File: config.mk
export PLATFORM = asap7
export DESIGN_NAME = issue_dispatch
export DESIGN_NICKNAME = d
export VERILOG_FILES = /design/src/rtl/Public_Info.sv /design/src/rtl/issue_dispatch_hazard_check.sv /design/src/rtl/issue_dispatch.sv
export SDC_FILE = /design/constraint.sdc
export NUM_CORES = 1
export LEC_CHECK = 0
export ABC_AREA = 1
export BUFFER_PORTS_ARGS = -buffer_cell BUFx2_ASAP7_75t_R
export CORE_MARGIN = 1
export CORE_UTILIZATION = 44
export CORNER = TC
export CTS_CLUSTER_DIAMETER = 25
export DETAILED_ROUTE_END_ITERATION = 6
export GPL_ROUTABILITY_DRIVEN = 0
export PLACE_DENSITY = 0.86
export SYNTH_ARGS = -nofsm -noshare
export SYNTH_HDL_FRONTEND = slang
export SYNTH_SLANG_ARGS = --single-unit
File: constraint.sdc
# times in ps, capacitances in fF
create_clock -name clk -period 330 [get_ports clk]
set_input_delay 82.5 -clock clk [delete_from_list [all_inputs] [get_ports clk]]
set_output_delay 82.5 -clock clk [all_outputs]
set_load 1 [all_outputs]
File: src/rtl/Public_Info.sv
// Shared definitions for the decode-to-issue path: the PC_set packet carried
// through the issue buffer, instruction-class bit positions, the NOP packet
// and the consumed-entry encodings.
package Public_Info;

    // One-hot positions inside PC_set.inst_type
    localparam int INST_NOP = 0;
    localparam int INST_ALU = 1;
    localparam int INST_LD  = 2;
    localparam int INST_ST  = 3;
    localparam int INST_BR  = 4;
    localparam int INST_CSR = 5;
    localparam int INST_MUL = 6;
    localparam int INST_DIV = 7;

    // Entries consumed from the issue buffer in one cycle
    localparam logic [1:0] USING_0 = 2'b00;
    localparam logic [1:0] USING_1 = 2'b01;
    localparam logic [1:0] USING_2 = 2'b10;

    typedef struct packed {
        logic [31:0] pc;
        logic [9:0]  inst_type;
        logic        rf_we;
        logic [4:0]  rf_rd;
        logic [4:0]  rf_raddr1;
        logic [4:0]  rf_raddr2;
        logic [1:0]  type_predict;
        logic        o_inst_lawful;
        logic        ecode_we;
    } PC_set;

    localparam PC_set PC_SET_NOP = '{
        pc:            32'd0,
        inst_type:     10'd1,
        rf_we:         1'b0,
        rf_rd:         5'd0,
        rf_raddr1:     5'd0,
        rf_raddr2:     5'd0,
        type_predict:  2'd0,
        o_inst_lawful: 1'b0,
        ecode_we:      1'b0
    };

    // True when a valid load sitting in a lane register produces a register
    // that the candidate instruction reads; r0 never counts as a dependency.
    function automatic logic load_use(input PC_set lane, input logic lane_vld,
                                      input PC_set cand);
        return lane_vld && lane.inst_type[INST_LD] && lane.rf_we &&
               (lane.rf_rd != 5'd0) &&
               ((cand.rf_raddr1 == lane.rf_rd) || (cand.rf_raddr2 == lane.rf_rd));
    endfunction

endpackage

File: src/rtl/issue_dispatch_hazard_check.sv
// issue_hazard_check: combinational issue-count decision for the two buffer
// head entries. Dual-issue checks exist only when DUAL_ISSUE_EN is defined;
// otherwise at most one entry is ever granted.
module issue_hazard_check
    import Public_Info::*;
(
    input  PC_set       set1,
    input  PC_set       set2,
    input  PC_set       lane_a,
    input  PC_set       lane_b,
    input  logic [1:0]  lane_valid,
    input  logic [1:0]  is_valid,
    output logic [1:0]  using_num
);

    logic lu1;
    logic unused_ok;

    assign lu1 = load_use(lane_a, lane_valid[1], set1) |
                 load_use(lane_b, lane_valid[0], set1);

    // Fields such as pc only travel through; fold them so nothing dangles.
    assign unused_ok = ^{set1, set2, lane_a, lane_b, is_valid};

`ifdef DUAL_ISSUE_EN
    logic raw, mem_pair, br_pair, csr_any, div_any, br_pred, bad2, lu2, blk2;

    assign raw      = set1.rf_we && (set1.rf_rd != 5'd0) &&
                      ((set1.rf_rd == set2.rf_raddr1) || (set1.rf_rd == set2.rf_raddr2));
    assign mem_pair = (set1.inst_type[INST_LD] | set1.inst_type[INST_ST]) &
                      (set2.inst_type[INST_LD] | set2.inst_type[INST_ST]);
    assign br_pair  = set1.inst_type[INST_BR] & set2.inst_type[INST_BR];
    assign csr_any  = set1.inst_type[INST_CSR] | set2.inst_type[INST_CSR];
    assign div_any  = set1.inst_type[INST_DIV] | set2.inst_type[INST_DIV];
    assign br_pred  = set1.inst_type[INST_BR] & (set1.type_predict != 2'd0);
    assign bad2     = ~set2.o_inst_lawful | set2.ecode_we;
    assign lu2      = load_use(lane_a, lane_valid[1], set2) |
                      load_use(lane_b, lane_valid[0], set2);
    assign blk2     = raw | mem_pair | br_pair | csr_any | div_any |
                      br_pred | bad2 | lu2;
`endif

    // Grant 0/1/2 entries: set1 gates everything, set2 only joins if clean.
    always_comb begin
        using_num = USING_0;
        if (is_valid[1] && !lu1) begin
            using_num = USING_1;
`ifdef DUAL_ISSUE_EN
            if (is_valid[0] && !blk2)
                using_num = USING_2;
`endif
        end
    end

endmodule

File: src/rtl/issue_dispatch.sv
// issue_dispatch: consumer of the decode-to-issue FIFO. Reports how many head
// entries are taken this cycle and registers them into execute lanes a/b.
// Optional feature macro: DUAL_ISSUE_EN (undefined = single issue, lane b
// permanently NOP).
module issue_dispatch
    import Public_Info::*;
(
    input  logic        clk,
    input  logic        rstn,
    input  PC_set       i_PC_set1,
    input  PC_set       i_PC_set2,
    input  logic [1:0]  i_is_valid,
    input  logic        flush_BR,
    input  logic        stall_DCache,
    input  logic        stall_div,
    output logic [1:0]  o_usingNUM,
    output PC_set       o_PC_set_a,
    output PC_set       o_PC_set_b,
    output logic [1:0]  o_issue_valid
);

    logic       stall;
    logic [1:0] n;

    assign stall = stall_DCache | stall_div;

    issue_hazard_check u_hazard (
        .set1       (i_PC_set1),
        .set2       (i_PC_set2),
        .lane_a     (o_PC_set_a),
        .lane_b     (o_PC_set_b),
        .lane_valid (o_issue_valid),
        .is_valid   (i_is_valid),
        .using_num  (n)
    );

    // Nothing is consumed from the buffer in reset, flush or stall cycles.
    always_comb begin
        o_usingNUM = n;
        if (!rstn || flush_BR || stall)
            o_usingNUM = USING_0;
    end

    // Lane registers: reset/flush clear, stall holds, otherwise load grants.
    always_ff @(posedge clk) begin
        if (!rstn || flush_BR) begin
            o_PC_set_a    <= PC_SET_NOP;
            o_PC_set_b    <= PC_SET_NOP;
            o_issue_valid <= 2'b00;
        end else if (!stall) begin
            o_PC_set_a    <= (n != USING_0) ? i_PC_set1 : PC_SET_NOP;
            o_PC_set_b    <= (n == USING_2) ? i_PC_set2 : PC_SET_NOP;
            o_issue_valid <= {n != USING_0, n == USING_2};
        end
    end

endmodule

==> impl_metrics.json, run 1 <==
{
  "fin_skew_ps": 6.63,
  "drv_slew": 0,
  "rows": 38,
  "clock_sinks": 63,
  "final_area_sq_um": 59.8,
  "fin_ws_ps": -9.92,
  "grt_pass1_vias": 3685,
  "firstDrtPassIters": 4,
  "period_share_pct": 103,
  "netlist_area_sq_um": 49.3,
  "holdBufCountCts": 0,
  "outcome": "complete, but fails checks",
  "port_buffers": 131,
  "drt-vias-per-instance": 5.46,
  "clock.fmax_mhz": 2940,
  "crit_slowest_cell": "DFFHQNx2",
  "critical_path.n_buffers_inverters": 1,
  "synth_area_leaders": "DFFHQNx1, OAI21x1, BUFx2",
  "final.min_clock_period_ps": 340,
  "crit_path_max_fanout": 4,
  "drt-initial-drc-count": 57,
  "post-synth-top-area-fraction_pct": 37.3,
  "overflow": 0,
  "cts_tree": "built",
  "synth_cells": 448,
  "whs_ps": 31.8,
  "root_buffer": "BUFx2",
  "fp.dieH_microns": 12.6,
  "endpoint_kind": "output pin",
  "power_uw": 445,
  "fillers": 540,
  "violations": "negative setup slack",
  "timing.critical_path.cells": "XNOR2x2, NOR2x1, NAND3x1, NAND2x1, AOI21x1, BUFx3",
  "max_stage_delay_ps": 75,
  "seqCellArea_sq_um": 18.4,
  "grt_usage_pct": 8.00,
  "drt_wl_total_microns": 1020,
  "via_count": 3602,
  "yosys.area.top_type": "DFFHQNx1",
  "synth_warnings": 1,
  "wl_per_cell_microns": 1.55,
  "antenna_cells": 0,
  "synth_most_common_cell": "INVx1",
  "yosysUniqueCellTypes": 22,
  "rsz0062_at_grt": "yes",
  "die-area_sq_um": 158,
  "drt_drc_violations_left": 0,
  "die_width_microns": 12.6,
  "synth_common_cells": "INVx1, BUFx2, DFFHQNx1, OAI21x1, OR3x1",
  "ys.flop_type": "DFFHQNx1",
  "antenna_left": 0,
  "clock_latency_ps": 63,
  "crit_path_start_kind": "register",
  "crit_type": "reg -> out",
  "hpwl_microns": 801,
  "grt_pass1_wl_microns": 1670,
  "multi_input_area_sq_um": 18.1,
  "maxSlewHeadroom_pct": 73.3,
  "yosysSeqAreaShare_pct": 37.3,
  "worstPathArrival_ps": 257,
  "cts_buffers": 9,
  "drive_gt1_share_pct": 31.3,
  "finalHoldViolCount": 0,
  "start_util_pct": 45.6,
  "dpl-instance-area_sq_um": 57.4,
  "ys_async_sr_fraction_pct": 0,
  "powerDensity_nw_per_um2": 7440,
  "leakage_nw": 55.2,
  "clkTransAtPathRegs_ps": 33,
  "core-area_sq_um": 108,
  "clk_path_buf_depth": 2,
  "peakVddDrop_mv": 3.35,
  "maxCapViolations": 0,
  "synth-seq-cells": 63,
  "io_pins": 259,
  "syn_area_per_cell_sq_um": 0.110,
  "crit_required_ps": 248,
  "fin_nets": 710,
  "crit_family": "flip-flops",
  "fin_util_pct": 55.3,
  "area_delta_synth_final_pct": 21.3,
  "worstMarginPinSlew_ps": 85.4,
  "h-tree-depth": 3,
  "setup_viol": 1,
  "hold_class": "in -> reg",
  "grt_max_degree": 63
}
[kinds of logic (layout without fill, tap and decap cells)]
logic type      Yosys count  in the layout  synth area share (%)
buf+inv                 216            290                  25.9
xor+xnor                 14             14                  4.64
compound gates           68             68                  16.2
simple gates             85             85                  15.8
flops                    63             63                  37.3
other cells               2             64                 0.178
[per-layer routing]
layer / routed length (microns) / vias to the layer above / track usage (%)
M3: 451 / 284 / 14.7
M7: 0 / - / 0
M1: - / 1461 / -
M5: 74 / 0 / 4.07
M2: 363 / 1744 / 16.1
M4: 132 / 113 / 4.73
M6: 0 / 0 / 0
[worst min-delay path: cells and delay by family]
family	cells	cell delay [ps]
AO/OA/AOI/OAI	1	8
buffers and inverters	2	23
[worst paths after layout]
kind	start	endpoint	slack, ps	cells past startpoint
worst min register to register	o_issue_valid[1]	o_issue_valid[1]	52	1
worst max register to register	o_PC_set_a[14]	o_PC_set_a[56]	43	8
worst max-delay path	o_PC_set_a[16]	o_usingNUM[0]	-10	6
worst min-delay path	i_PC_set1[17]	o_PC_set_a[17]	32	3
[per-stage QoR]
step	TNS, ps	worst slack, ps	std cells
finish	-9.92	-9.92	660
floorplan	0	66.0	510
CTS	-11.9	-11.9	660
global route	-25.6	-25.6	660
detailed placement	0	25.9	636
global placement	0	27.0	636
[flip-flops by register name, indices dropped and copies added, names as in the netlist]
signal         flops
o_issue_valid      1
o_PC_set_a        62
[report_power, final]
| part | switching [mW] | leakage (nW) | internal, mW | total, mW |
|---|---|---|---|---|
| Clock | 0.0790 | 1.88 | 0.0775 | 0.157 |
| Combinational | 0.0335 | 39.3 | 0.0241 | 0.0576 |
| Sequential | 0.00194 | 14.0 | 0.229 | 0.231 |
[cell usage in the layout, fill, tap and decap left out, types with 4 or more instances in the layout]
| cell | count |
|---|---|
| BUFx2 | 141 |
| XNOR2x2 | 7 |
| OR3x1 | 63 |
| TIELOx1 | 63 |
| NOR2x1 | 12 |
| INVx1 | 124 |
| NAND3x1 | 4 |
| OAI21x1 | 63 |
| BUFx3 | 11 |
| XOR2x2 | 4 |
| INVx2 | 5 |
| DFFHQNx2 | 4 |
| DFFHQNx1 | 59 |
[cell type report]
class                      count  area share [%]
clock buffer                  15            2.56
clock inverter                 1           0.122
inverter                     130            9.69
multi-input combinational    167            30.2
sequential                    63            30.8
tap                           76            3.71
tie                           64            4.68
timing repair buffer         144            18.2
[timing repair]
| action | 4_1_cts | 5_1_grt |
|---|---|---|
| pin swaps | 7 | 2 |
| endpoints found under the setup margin | 1 | 1 |
| resized for setup | 5 | 0 |
| setup buffers | 8 | 0 |
Note: power is estimated with default switching activity, not from simulation.
==> run 2, diff against run 1 <==
--- a/config.mk
+++ b/config.mk
@@ -7,13 +7,13 @@
 export LEC_CHECK = 0
 export ABC_AREA = 1
 export BUFFER_PORTS_ARGS = -buffer_cell BUFx2_ASAP7_75t_R
-export CORE_MARGIN = 1
-export CORE_UTILIZATION = 44
+export CORE_MARGIN = 0.75
+export CORE_UTILIZATION = 45
 export CORNER = TC
 export CTS_CLUSTER_DIAMETER = 25
 export DETAILED_ROUTE_END_ITERATION = 6
 export GPL_ROUTABILITY_DRIVEN = 0
-export PLACE_DENSITY = 0.86
+export PLACE_DENSITY = 0.88
 export SYNTH_ARGS = -nofsm -noshare
 export SYNTH_HDL_FRONTEND = slang
 export SYNTH_SLANG_ARGS = --single-unit
==> constraint.sdc (replaced) <==
# times in ps, capacitances in fF
create_clock -name clk -period 426 [get_ports clk]
set_input_delay 106.5 -clock clk [delete_from_list [all_inputs] [get_ports clk]]
set_output_delay 106.5 -clock clk [all_outputs]
set_load 1 [all_outputs]
==> impl_metrics.json, run 2 (synthesis results as in run 1) <==
{
  "outcome": "complete, no violations",
  "hpwl_microns": 748,
  "final_cells": 650,
  "top_register": "o_PC_set_a",
  "drt-vias-per-instance": 5.38,
  "via_count": 3495,
  "crit_slowest_cell": "DFFHQNx1",
  "fin_util_pct": 54.7,
  "crit_required_ps": 320,
  "rr_startpoint": "o_PC_set_a[17]",
  "top_regs": "o_PC_set_a (62), o_issue_valid (1)",
  "fp.dieH_microns": 12.0,
  "drt_wl_total_microns": 949,
  "dpl-instance-area_sq_um": 57.2,
  "clock_sinks": 63,
  "final.min_clock_period_ps": 386,
  "h-tree-depth": 3,
  "rsz0062_at_grt": "no",
  "clk_path_buf_depth": 2,
  "grt_usage_pct": 8.04,
  "dp.cells": 635,
  "core-area_sq_um": 107,
  "maxSlewHeadroom_pct": 51.4,
  "fin_setup_tns_ps": 0,
  "crit_path_max_fanout": 7,
  "grt_max_degree": 63,
  "hold_class": "reg -> reg",
  "setup_viol": 0,
  "worstPathArrival_ps": 279,
  "fin_skew_ps": 6.69,
  "maxCapViolations": 0,
  "die_width_microns": 12.0,
  "clkTransAtPathRegs_ps": 32,
  "port_buffers": 131,
  "io_pins": 259,
  "cts_tree": "built",
  "finalHoldViolCount": 0,
  "grt_pass1_wl_microns": 1470,
  "clock.fmax_mhz": 2590,
  "largest_reg_flops": 62,
  "powerDensity_nw_per_um2": 5550,
  "whs_ps": 51.9,
  "max_stage_delay_ps": 92,
  "hold_start": "o_issue_valid[1]",
  "peakVddDrop_mv": 2.20,
  "mostFrequentLayoutCells": "BUFx2, INVx1",
  "crit_start": "o_PC_set_a[18]",
  "drt_drc_violations_left": 0,
  "rows": 38,
  "power_uw": 324,
  "start_util_pct": 46.1,
  "fin_ws_ps": 40.5,
  "wl_per_cell_microns": 1.46,
  "drive_gt1_share_pct": 29.4,
  "leakage_nw": 52.3,
  "cts_buffers": 9,
  "endpoint_kind": "output pin",
  "final_area_sq_um": 58.5,
  "dp_slack_ps": 75.8,
  "firstDrtPassIters": 2,
  "cts_resized": 0,
  "worstMarginPinSlew_ps": 155,
  "overflow": 0,
  "drv_slew": 0,
  "crit_path_start_kind": "register",
  "crit_type": "reg -> out",
  "area_delta_synth_final_pct": 18.6,
  "antenna_cells": 0,
  "period_share_pct": 90.5,
  "antenna_left": 0,
  "layout_commonest_cell": "BUFx2",
  "root_buffer": "BUFx2",
  "die-area_sq_um": 143,
  "postCtsSetupRepairBufs": 0,
  "timing.critical_path.cells": "XNOR2x2, NOR2x1, NAND3x1, NAND2x1, AOI21x1, BUFx2",
  "fin_nets": 701,
  "drt-initial-drc-count": 19,
  "grt_pass1_vias": 3554,
  "holdBufCountCts": 0,
  "clock_latency_ps": 62
}
-- run 2: final cells by class --
cell class | count | area (sq um)
Tie cell | 64 | 2.80
Inverter | 130 | 5.79
Fill cell | 576 | 48.5
Tap cell | 76 | 2.22
Multi-Input combinational cell | 167 | 18.1
Clock buffer | 15 | 1.27
Timing Repair Buffer | 135 | 9.96
Sequential cell | 63 | 18.4
-- run 2: path summary, 6_finish.rpt --
path,to,slack [ps],cells past startpoint
max,o_usingNUM[0],40,6
min,o_issue_valid[1],52,1
max reg2reg,o_PC_set_a[46],130,8
min reg2reg,o_issue_valid[1],52,1
-- run 2: metal layers --
metal  routed length [microns]  up-vias  global-route usage, %
M4                         136      105                   3.63
M5                          87        2                   4.59
M1                           -     1443                      -
M3                         406      266                   15.6
M6                           0        0                      0
M7                           0        -                      0
M2                         319     1679                   15.9
-- run 2: worst max-delay path, delay by kind of cell, from the launching register on --
kind                      cells  cell delay (ps)
DFF                           1               92
xor gates and xnor gates      1               50
buffers and inverters         1               23
AOI/OAI and AO/OA             1               13
and+or+nand+nor               3               40
-- run 2: power by group --
part | total (mW) | internal, mW | switching [mW]
sequential | 0.179 | 0.177 | 0.00170
combinational | 0.0434 | 0.0180 | 0.0254
clock | 0.102 | 0.0442 | 0.0580
total | 0.324 | 0.239 | 0.0850
==> run 3, diff against run 2 <==
--- a/config.mk
+++ b/config.mk
@@ -13,7 +13,9 @@
 export CTS_CLUSTER_DIAMETER = 25
 export DETAILED_ROUTE_END_ITERATION = 6
 export GPL_ROUTABILITY_DRIVEN = 0
-export PLACE_DENSITY = 0.88
+export PLACE_DENSITY = 0.76
 export SYNTH_ARGS = -nofsm -noshare
 export SYNTH_HDL_FRONTEND = slang
+export SYNTH_HIERARCHICAL = 1
+export SYNTH_MINIMUM_KEEP_SIZE = 0
 export SYNTH_SLANG_ARGS = --single-unit
==> impl_metrics.json, run 3 <==
{
  "outcome": "complete, but fails checks",
  "violations": "max-slew violations",
  "grt_pass1_wl_microns": 3630,
  "dp.cells": 1131,
  "power_uw": 934,
  "syn_area_per_cell_sq_um": 0.126,
  "clk_path_buf_depth": 2,
  "final_area_sq_um": 127,
  "grt_pass1_vias": 7409,
  "drt-vias-per-instance": 6.70,
  "holdPathEnd": "o_PC_set_a[20]",
  "powerDensity_nw_per_um2": 7330,
  "netlist_area_sq_um": 103,
  "crit_type": "reg -> out",
  "root_buffer": "BUFx4",
  "drt-initial-drc-count": 107,
  "synth-seq-cells": 126,
  "hold_path_depth": 3,
  "peakVddDrop_mv": 3.69,
  "yosysSeqAreaShare_pct": 35.5,
  "maxSlewHeadroom_pct": -48.6,
  "ys.flop_type": "DFFHQNx1",
  "hold_class": "in -> reg",
  "overflow": 0,
  "synth_area_leaders": "DFFHQNx1, AOI21x1, AO21x1",
  "synth_cells": 822,
  "dp_slack_ps": 44.1,
  "fin_ws_ps": 12.2,
  "drt_drc_violations_left": 0,
  "crit_path_max_fanout": 4,
  "yosysUniqueCellTypes": 28,
  "clock_sinks": 126,
  "leakage_nw": 115,
  "port_buffers": 256,
  "final.min_clock_period_ps": 414,
  "maxCapViolations": 0,
  "cts_tree": "built",
  "rows": 55,
  "synth_most_common_cell": "INVx1",
  "grt_usage_pct": 10.0,
  "hold_start": "i_PC_set1[20]",
  "whs_ps": 47.3,
  "dpl-instance-area_sq_um": 120,
  "hpwl_microns": 1620,
  "clock_latency_ps": 83,
  "antenna_left": 0,
  "finalHoldViolCount": 0,
  "post-synth-top-area-fraction_pct": 35.5,
  "setup_viol": 0,
  "via_count": 7831,
  "rr_startpoint": "o_PC_set_a[18]",
  "antenna_cells": 0,
  "clkTransAtPathRegs_ps": 16,
  "yosys.area.top_type": "DFFHQNx1",
  "fin_setup_tns_ps": 0,
  "syn-num-nets": 953,
  "area_delta_synth_final_pct": 23.2,
  "crit_required_ps": 320,
  "worstPathArrival_ps": 307,
  "ys_async_sr_fraction_pct": 0,
  "fin_nets": 1176,
  "period_share_pct": 97.1,
  "holdBufCountCts": 0,
  "fin_util_pct": 56.7,
  "die-area_sq_um": 277,
  "synth_warnings": 33,
  "top_regs": "o_PC_set_a (62), o_PC_set_b (62), o_issue_valid (2)",
  "synth_common_cells": "INVx1, AO21x1, AOI21x1, DFFHQNx1, NAND3x1",
  "rrSetupSlack_ps": 89,
  "clock.fmax_mhz": 2420,
  "endpoint_kind": "output pin",
  "io_pins": 259,
  "core-area_sq_um": 225,
  "grt_max_degree": 67,
  "reg2reg_depth": 11,
  "drive_gt1_share_pct": 38.5,
  "mostFrequentLayoutCells": "BUFx2, AO21x1, AOI21x1, DFFHQNx1, INVx1",
  "drt_wl_total_microns": 2350,
  "drv_slew": 62,
  "fp.dieH_microns": 16.7,
  "crit_path_start_kind": "register",
  "r2r-end": "o_PC_set_a[28]",
  "cts_buffers": 17,
  "layout_commonest_cell": "BUFx2",
  "start_util_pct": 46.1,
  "h-tree-depth": 4,
  "firstDrtPassIters": 3,
  "fin_skew_ps": 5.19,
  "wl_per_cell_microns": 2.01,
  "worstMarginPinSlew_ps": 476,
  "final_cells": 1168,
  "die_width_microns": 16.7
}
==> run 3: cell types whose count changed after synthesis, sizes merged, moves of 62 or more <==
cell and delta:
AOI21 +124, DFFHQN +63, NAND3 +63, AO21 +126, OR3 -62
==> run 3: final cells by class <==
type,count,area (sq um)
clock inverters,7,0.642
flip-flops and latches,126,36.7
clock buffers,25,5.72
fillers,1217,97.1
repair buffers,278,21.0
multi-input cells,488,54.0
tie cells,1,0.0437
well taps,110,3.21
inverters,133,6.08
==> run 3: critical path, cell delays in order, from the launching register on <==
cell	delay, ps
DFFHQNx1	58
INVx2	18
XOR2x2	37
NOR2x1	14
NAND3x1	16
AOI21x1	15
NOR3x1	19
AND3x1	27
BUFx2	20
==> run 3: how the worst max path moves through the flow <==
stage	from	end	slack, ps	cells past startpoint
global route	o_PC_set_a[16]	o_usingNUM[0]	-0.4	8
finish	o_PC_set_a[18]	o_usingNUM[0]	12	8
detailed placement	i_PC_set1[5]	o_usingNUM[0]	44	8
CTS	o_PC_set_b[18]	o_usingNUM[0]	0.6	8
global placement	i_PC_set1[5]	o_usingNUM[0]	45	8
floorplan	i_PC_set1[5]	o_usingNUM[0]	48	7
==> run 3: cell families after synthesis <==
logic type / Yosys count / synth area share (%)
AND/OR/NAND/NOR: 150 / 17.6
AO/OA/AOI/OAI: 318 / 31.5
flip-flops: 126 / 35.5
other: 1 / 0.0423
XOR/XNOR: 20 / 3.12
buffers and inverters: 207 / 12.2
==> run 3: report_power, final <==
part	leakage [nW]	switching [mW]	internal [mW]
logic	77.7	0.0713	0.0504
clock network	9.48	0.159	0.292
registers	27.6	0.00265	0.358
==> run 3: timing repair <==
| item | CTS | global route |
|---|---|---|
| gates resized for setup | 1 | 9 |
| setup buffers | 0 | 5 |
| cloned | 0 | 0 |
| setup endpoints to repair | 1 | 1 |
| pin swaps | 0 | 1 |
==> run 3: metal layers <==
layer	wire length (microns)	global-route usage (%)	share of wire [%]	vias up
M7	0	0	0	-
M3	1040	18.5	44	508
M6	0	0	0	0
M4	311	5.85	13	133
M2	890	21.9	38	4084
M1	-	-	-	3106
M5	103	3.01	4.4	0
